**src/rtl/apb4_master_bridge_if.sv**
```systemverilog
// APB4 bus between one initiator and its slaves.
// The master drives the request signals; the slave returns pready, prdata and pslverr.
interface apb4_master_bridge_if #(
    parameter int ADDR_WIDTH = 32,
    parameter int DATA_WIDTH = 32
);
    logic [ADDR_WIDTH-1:0]   paddr_o;
    logic [2:0]              pprot_o;
    logic                    psel_o;
    logic                    penable_o;
    logic                    pwrite_o;
    logic [DATA_WIDTH-1:0]   pwdata_o;
    logic [DATA_WIDTH/8-1:0] pstrb_o;
    logic                    pready_i;
    logic [DATA_WIDTH-1:0]   prdata_i;
    logic                    pslverr_i;

    modport master (
        output paddr_o, pprot_o, psel_o, penable_o, pwrite_o, pwdata_o, pstrb_o,
        input  pready_i, prdata_i, pslverr_i
    );

    modport slave (
        input  paddr_o, pprot_o, psel_o, penable_o, pwrite_o, pwdata_o, pstrb_o,
        output pready_i, prdata_i, pslverr_i
    );
endinterface

```
**src/rtl/apb4_master_bridge.sv**
```systemverilog
// Single-outstanding APB4 initiator: one valid/ready command becomes one SETUP/ACCESS
// transfer, and its completion (or a PREADY timeout) comes back on the response stream.
module apb4_master_bridge #(
    parameter int ADDR_WIDTH = 32,
    parameter int DATA_WIDTH = 32,
    parameter int TIMEOUT    = 255,
    parameter int CNT_WIDTH  = (TIMEOUT > 0) ? $clog2(TIMEOUT + 1) : 1
) (
    input  logic                    clk_i,
    input  logic                    rst_i,

    input  logic                    cmd_valid_i,
    output logic                    cmd_ready_o,
    input  logic                    cmd_write_i,
    input  logic [ADDR_WIDTH-1:0]   cmd_addr_i,
    input  logic [DATA_WIDTH-1:0]   cmd_wdata_i,
    input  logic [DATA_WIDTH/8-1:0] cmd_strb_i,
    input  logic [2:0]              cmd_prot_i,

    output logic                    rsp_valid_o,
    input  logic                    rsp_ready_i,
    output logic [DATA_WIDTH-1:0]   rsp_rdata_o,
    output logic                    rsp_err_o,
    output logic                    rsp_timeout_o,

    apb4_master_bridge_if.master    apb
);

    typedef enum logic [1:0] {
        IDLE   = 2'd0,
        SETUP  = 2'd1,
        ACCESS = 2'd2,
        RESP   = 2'd3
    } state_e;

    localparam bit                   TIMEOUT_EN = (TIMEOUT != 0);
    localparam logic [CNT_WIDTH-1:0] CNT_LAST   = CNT_WIDTH'((TIMEOUT > 0) ? TIMEOUT - 1 : 0);

    state_e                  state_q, state_d;
    logic [CNT_WIDTH-1:0]    wait_cnt_q;
    logic                    expire;

    logic [ADDR_WIDTH-1:0]   addr_q;
    logic [DATA_WIDTH-1:0]   wdata_q;
    logic [DATA_WIDTH/8-1:0] strb_q;
    logic [2:0]              prot_q;
    logic                    write_q;

    logic [DATA_WIDTH-1:0]   rdata_q;
    logic                    err_q;
    logic                    timeout_q;

    // NOTE: every output of this block is given a default before the case so no path leaves it unassigned and no latch is inferred.
    always_comb begin
        state_d       = state_q;
        cmd_ready_o   = 1'b0;
        rsp_valid_o   = 1'b0;
        apb.psel_o    = 1'b0;
        apb.penable_o = 1'b0;
        expire        = 1'b0;
        unique case (state_q)
            IDLE: begin
                // Held low while reset is asserted so nothing is offered to the command stream.
                cmd_ready_o = !rst_i;
                if (cmd_valid_i) state_d = SETUP;
            end
            SETUP: begin
                apb.psel_o = 1'b1;
                state_d    = ACCESS;
            end
            ACCESS: begin
                apb.psel_o    = 1'b1;
                apb.penable_o = 1'b1;
                if (apb.pready_i) begin
                    state_d = RESP;
                end else if (TIMEOUT_EN && wait_cnt_q == CNT_LAST) begin
                    expire  = 1'b1;
                    state_d = RESP;
                end
            end
            RESP: begin
                rsp_valid_o = 1'b1;
                if (rsp_ready_i) state_d = IDLE;
            end
            default: state_d = IDLE;
        endcase
    end

    // NOTE: sequential state uses non-blocking assignments so every register samples pre-edge values.
    always_ff @(posedge clk_i) begin
        if (rst_i) begin
            state_q    <= IDLE;
            wait_cnt_q <= '0;
            addr_q     <= '0;
            wdata_q    <= '0;
            strb_q     <= '0;
            prot_q     <= '0;
            write_q    <= 1'b0;
            rdata_q    <= '0;
            err_q      <= 1'b0;
            timeout_q  <= 1'b0;
        end else begin
            state_q <= state_d;

            if (state_q == IDLE && cmd_valid_i) begin
                addr_q  <= cmd_addr_i;
                wdata_q <= cmd_wdata_i;
                strb_q  <= cmd_write_i ? cmd_strb_i : '0;
                prot_q  <= cmd_prot_i;
                write_q <= cmd_write_i;
            end

            if (state_q == ACCESS) begin
                if (apb.pready_i) begin
                    rdata_q   <= write_q ? '0 : apb.prdata_i;
                    err_q     <= apb.pslverr_i;
                    timeout_q <= 1'b0;
                end else if (expire) begin
                    rdata_q   <= '0;
                    err_q     <= 1'b1;
                    timeout_q <= 1'b1;
                end else begin
                    wait_cnt_q <= wait_cnt_q + 1'b1;
                end
            end

            if (state_q == RESP && rsp_ready_i) wait_cnt_q <= '0;
        end
    end

    // Request fields come straight from the command registers, so they stay put between transfers.
    assign apb.paddr_o  = addr_q;
    assign apb.pwdata_o = wdata_q;
    assign apb.pstrb_o  = strb_q;
    assign apb.pprot_o  = prot_q;
    assign apb.pwrite_o = write_q;

    assign rsp_rdata_o   = rdata_q;
    assign rsp_err_o     = err_q;
    assign rsp_timeout_o = timeout_q;

endmodule

```
**src/flat_wrapper.sv**
```systemverilog
// flat-port wrapper written by rule: the top's interface ports become plain ports
module apb4_master_bridge_flat 
#(
    parameter int ADDR_WIDTH = 32,
    parameter int DATA_WIDTH = 32,
    parameter int TIMEOUT    = 255,
    parameter int CNT_WIDTH  = (TIMEOUT > 0) ? $clog2(TIMEOUT + 1) : 1
)
  (clk_i, rst_i, cmd_valid_i, cmd_ready_o, cmd_write_i, cmd_addr_i, cmd_wdata_i, cmd_strb_i, cmd_prot_i, rsp_valid_o, rsp_ready_i, rsp_rdata_o, rsp_err_o, rsp_timeout_o, apb_paddr_o, apb_pprot_o, apb_psel_o, apb_penable_o, apb_pwrite_o, apb_pwdata_o, apb_pstrb_o, apb_pready_i, apb_prdata_i, apb_pslverr_i);
  apb4_master_bridge_if #(.ADDR_WIDTH(ADDR_WIDTH), .DATA_WIDTH(DATA_WIDTH)) apb_i ();
  input  logic clk_i;
  input  logic rst_i;
  input  logic cmd_valid_i;
  output logic cmd_ready_o;
  input  logic cmd_write_i;
  input  logic [ADDR_WIDTH-1:0] cmd_addr_i;
  input  logic [DATA_WIDTH-1:0] cmd_wdata_i;
  input  logic [DATA_WIDTH/8-1:0] cmd_strb_i;
  input  logic [2:0] cmd_prot_i;
  output logic rsp_valid_o;
  input  logic rsp_ready_i;
  output logic [DATA_WIDTH-1:0] rsp_rdata_o;
  output logic rsp_err_o;
  output logic rsp_timeout_o;
  output wire logic [$bits(apb_i.paddr_o)-1:0] apb_paddr_o;
  output wire logic [$bits(apb_i.pprot_o)-1:0] apb_pprot_o;
  output wire logic [$bits(apb_i.psel_o)-1:0] apb_psel_o;
  output wire logic [$bits(apb_i.penable_o)-1:0] apb_penable_o;
  output wire logic [$bits(apb_i.pwrite_o)-1:0] apb_pwrite_o;
  output wire logic [$bits(apb_i.pwdata_o)-1:0] apb_pwdata_o;
  output wire logic [$bits(apb_i.pstrb_o)-1:0] apb_pstrb_o;
  input wire logic [$bits(apb_i.pready_i)-1:0] apb_pready_i;
  input wire logic [$bits(apb_i.prdata_i)-1:0] apb_prdata_i;
  input wire logic [$bits(apb_i.pslverr_i)-1:0] apb_pslverr_i;
  assign apb_paddr_o = apb_i.paddr_o;
  assign apb_pprot_o = apb_i.pprot_o;
  assign apb_psel_o = apb_i.psel_o;
  assign apb_penable_o = apb_i.penable_o;
  assign apb_pwrite_o = apb_i.pwrite_o;
  assign apb_pwdata_o = apb_i.pwdata_o;
  assign apb_pstrb_o = apb_i.pstrb_o;
  assign apb_i.pready_i = apb_pready_i;
  assign apb_i.prdata_i = apb_prdata_i;
  assign apb_i.pslverr_i = apb_pslverr_i;
  apb4_master_bridge #(.ADDR_WIDTH(ADDR_WIDTH), .DATA_WIDTH(DATA_WIDTH), .TIMEOUT(TIMEOUT), .CNT_WIDTH(CNT_WIDTH)) u_core (.clk_i(clk_i), .rst_i(rst_i), .cmd_valid_i(cmd_valid_i), .cmd_ready_o(cmd_ready_o), .cmd_write_i(cmd_write_i), .cmd_addr_i(cmd_addr_i), .cmd_wdata_i(cmd_wdata_i), .cmd_strb_i(cmd_strb_i), .cmd_prot_i(cmd_prot_i), .rsp_valid_o(rsp_valid_o), .rsp_ready_i(rsp_ready_i), .rsp_rdata_o(rsp_rdata_o), .rsp_err_o(rsp_err_o), .rsp_timeout_o(rsp_timeout_o), .apb(apb_i));
endmodule
```
**config.mk**
```make
export PLATFORM = ihp-sg13g2
export DESIGN_NAME = apb4_master_bridge_flat
export DESIGN_NICKNAME = d
export VERILOG_FILES = /design/src/rtl/apb4_master_bridge_if.sv /design/src/rtl/apb4_master_bridge.sv /design/src/flat_wrapper.sv
export SDC_FILE = /design/constraint.sdc
export NUM_CORES = 1
export LEC_CHECK = 0
export ABC_AREA = 1
export BUFFER_PORTS_ARGS = -buffer_cell sg13g2_buf_4
export CORE_MARGIN = 20
export CORE_UTILIZATION = 51
export DETAILED_ROUTE_END_ITERATION = 12
export MAX_ROUTING_LAYER = Metal4
export PLACE_DENSITY = 0.82
export SYNTH_ARGS = -nofsm -noshare
export SYNTH_HDL_FRONTEND = slang
export SYNTH_SLANG_ARGS = --single-unit
```
**constraint.sdc**
```tcl
create_clock -name clk_i -period 1.26 [get_ports clk_i]
set_input_delay 0.126 -clock clk_i [delete_from_list [all_inputs] [get_ports clk_i]]
set_output_delay 0.126 -clock clk_i [all_outputs]
set_load 0.01 [all_outputs]
```
==> results.md <==
- Outcome: finished, violations left
- Failing checks: max-fanout violations, negative setup slack
- Grt ovf: 0
- Yosys cell types: 26
- First-pass detailed-route iteration total: 5
- Post-Route WL: between 40,000 and 50,000 um
- Seq/Total Area, Yosys: 56.9%
- Vias in the first global route: ~6,500
- DR iter-0 viols: ~860
- CP Launch Type: register
- Setup crit end kind: register
- Routed Antenna Nets: 0
- Worst Setup SP: u_core.wait_cnt_q[0]
- Chip width: ~180 um
- Required @ worst endpoint: 1.49 ns
- Vias: ~7,000
- Switching Share: ~22%
- Mapped Cells: about 620
- Max-fanout violation count: 1
- Num CTS Buffers: 49
- Critical path class: register to register
- Final std cells w/o fill: approximately 1,100
- I/O Buffers: 219
- Post-DP HPWL: about 20,000 um
- Pre-CTS WS: about 0.026 ns
- Tap Cells: 0
- Clk sink count: about 120
- Synth Warn #: 1
- Antenna Cells: 0
- IO Pins: 220
- Achievable clock frequency: 725 MHz
- Seq pwr share: between 40 and 50%
- Clk pwr share: between 40% and 50%
- CP endpoint: u_core.wait_cnt_q[2]
- Min Hold Slack: 0.0369 ns
- Share of cells above drive strength 1: between 30% and 40%
- FP Rows: 36
- Clock Latency Late Sink: ~0.38 ns
- Clk buf depth: 3
- Hold path cells: 3
- Final Util: around nine tenths
- PD cells: between 700 and 800 nW/um2
- Reg2reg end: u_core.wait_cnt_q[2]
- Final clock skew: between 0.015 and 0.02 ns
- Reg2reg setup slack: -0.12 ns
- Area grow syn2layout: 71.5%
- Biggest area consumer among synthesized cells: dfrbpq_1
- Worst Hold Class: input port to register
- Synth top area cells: dfrbpq_1 (57%), a21oi_1 (6.8%), nor2_2 (6.8%)
- First-pass GRT wire length: ~52,000 um
- Worst r2r src: u_core.wait_cnt_q[0]
- Post-route setup slack: -0.120 ns
- Initial Util: approximately 53%
- Routed len/inst: between 30 and 40 um
- Root Driver: buf_8
- Yosys top cell area share: 56.9%
- Placed cells: approximately 990
- Leak: between 300 and 400 nW
- Flops & latches, synth: around 120
- Die area: 32,400 um2
- Vias per cell: between 6 and 7
- Initial antenna violation count: 0
- Period minus WS final: 1.38 ns
- Mapped Avg Cell Area: ~16 um2
- Max-cap violations: 0
- Worst-path clk slew: roughly 0.03 ns
- Residual DRC: 0
- Crit path max fanout: 8
- Logic pwr share: ~14%
- Internal: 10.0 mW
- Worst slew pin tran: 0.316 ns
- CP Data Arrival Time: about 1.6 ns
- Fin. Hold Viols: 0
- Worst VDD drop: between 7000 and 8000 uV
- GRT Overall Usage: about a fifth
- Worst slew margin: 87.4%
- GP Congestion: just over 0.7
- Switch Pwr: around 2.8 mW
- Mapped Area: approximately 10000 um2
- DIE HEIGHT: 180 um
- Period utilisation layout: 110%
- Core area: 19,000 um2
- Final #Nets: between 1,000 and 1,500
- CTS tree: built
- Largest net degree at the start of global routing: 17
- Final-report setup violation count: 15
- Reg2reg path depth: 9
- H-tree Lvls: 5
- Max-slew violations: 0
## layer usage
layer   wire, um  up-vias  track usage (%)
Metal1         -     2972                -
Metal2     19500     3337             38.5
Metal3     16800      645             20.9
Metal4      5930        0             3.33
Metal5         0        -                -
## critical path, stage by stage (launching register included)
cell and delay, ns:
dfrbpq_1 0.19, inv_2 0.06, nand2_2 0.09, nor2_2 0.10
nand3_1 0.20, buf_2 0.15, nand3_1 0.15, buf_1 0.13
nand2_1 0.08, a21oi_1 0.08
## sequential cells by signal (all words and copies together), names as in the netlist
signal                count
u_core.apb.paddr_o       32
u_core.apb.pprot_o        3
u_core.apb.pstrb_o        4
u_core.apb.pwdata_o      32
u_core.apb.pwrite_o       1
u_core.rsp_err_o          1
u_core.rsp_rdata_o       32
u_core.rsp_timeout_o      1
u_core.state_q            2
u_core.wait_cnt_q         8
## metrics by stage
step	setup TNS, ns	area [um2]	total power [mW]
global placement	0	14200	6.81
finish	-0.589	17100	12.8
global route	-3.27	17100	13.1
floorplan	0	10800	6.08
CTS	0	16900	12.3
detailed placement	0	14200	6.86
## Yosys cell counts
| master | count |
|---|---|
| buf_8 | 4 |
| nor3_1 | 5 |
| a21oi_2 | 1 |
| inv_2 | 2 |
| a221oi_1 | 1 |
| nand2_2 | 2 |
| xnor2_1 | 2 |
| tiehi | 1 |
| or2_1 | 1 |
| buf_1 | 26 |
| nand4_1 | 2 |
| o21ai_1 | 69 |
| buf_2 | 16 |
| nor2b_1 | 4 |
| a22oi_1 | 5 |
| nor2_2 | 62 |
| a21oi_1 | 75 |
| dfrbpq_1 | 116 |
| nor2_1 | 18 |
| nand3_1 | 37 |
| nor3_2 | 1 |
| xor2_1 | 4 |
| nor2b_2 | 1 |
| nand2_1 | 89 |
| buf_4 | 1 |
| inv_1 | 76 |
## cells by family after synthesis
logic type                Yosys count  synth area share, %
and+or+nand+nor                   222                 19.5
other                               1               0.0727
buffers and inverters             125                 8.72
AOI/OAI and AO/OA                 151                 13.9
xor gates and xnor gates            6                0.872
DFF                               116                 56.9
## power by group through the flow
| stage | clock network (mW) | registers, mW | logic [mW] |
|---|---|---|---|
| floorplan | 0 | 5.57 | 0.509 |
| global placement | 0 | 5.53 | 1.28 |
| detailed placement | 0 | 5.54 | 1.32 |
| CTS | 5.29 | 5.51 | 1.50 |
| global route | 5.68 | 5.56 | 1.82 |
| finish | 5.55 | 5.55 | 1.74 |
## area by class of cell
cell class | count | area, um2
Fill cell | 460 | 1880
Tie cell | 116 | 842
Clock inverter | 12 | 65.3
Inverter | 78 | 430
Sequential cell | 116 | 5690
Multi-Input combinational cell | 379 | 3460
Timing Repair Buffer | 376 | 5140
Clock buffer | 49 | 1500
## cells in the final DEF (no fill, tap or decap), types with 4 or more instances in the layout
master	synthesis	final
buf_4	1	225
a21oi_1	75	73
nand3_1	37	37
a22oi_1	5	5
dfrbpq_1	116	111
xor2_1	4	4
buf_1	26	56
dlygate4sd3_1	0	67
nor2_2	62	64
dfrbpq_2	0	5
buf_2	16	20
inv_1	76	87
nor2b_1	4	4
nand2_1	89	88
nor3_1	5	4
nor2_1	18	16
o21ai_1	69	69
buf_8	4	41
tiehi	1	116
buf_16	0	16
## what timing repair did
action	CTS	global route
hold endpoints to repair	68	0
endpoints found under the setup margin	1	97
gates resized for setup	4	34
pin swaps	0	3
hold buffers	67	0
setup buffers	0	12
## worst min-delay path by stage
stage                                      start                      end  slack [ns]
after floorplan                     apb_pready_i     u_core.rsp_timeout_o        0.21
final                            cmd_wdata_i[13]  u_core.apb.pwdata_o[13]        0.04
after global placement    u_core.apb.pwdata_o[3]   u_core.apb.pwdata_o[3]        0.28
after CTS                        cmd_wdata_i[13]  u_core.apb.pwdata_o[13]       0.002
after detailed placement  u_core.apb.pwdata_o[1]   u_core.apb.pwdata_o[1]        0.28
after global routing             cmd_wdata_i[13]  u_core.apb.pwdata_o[13]        0.02
(Power assumes the default switching activity.)
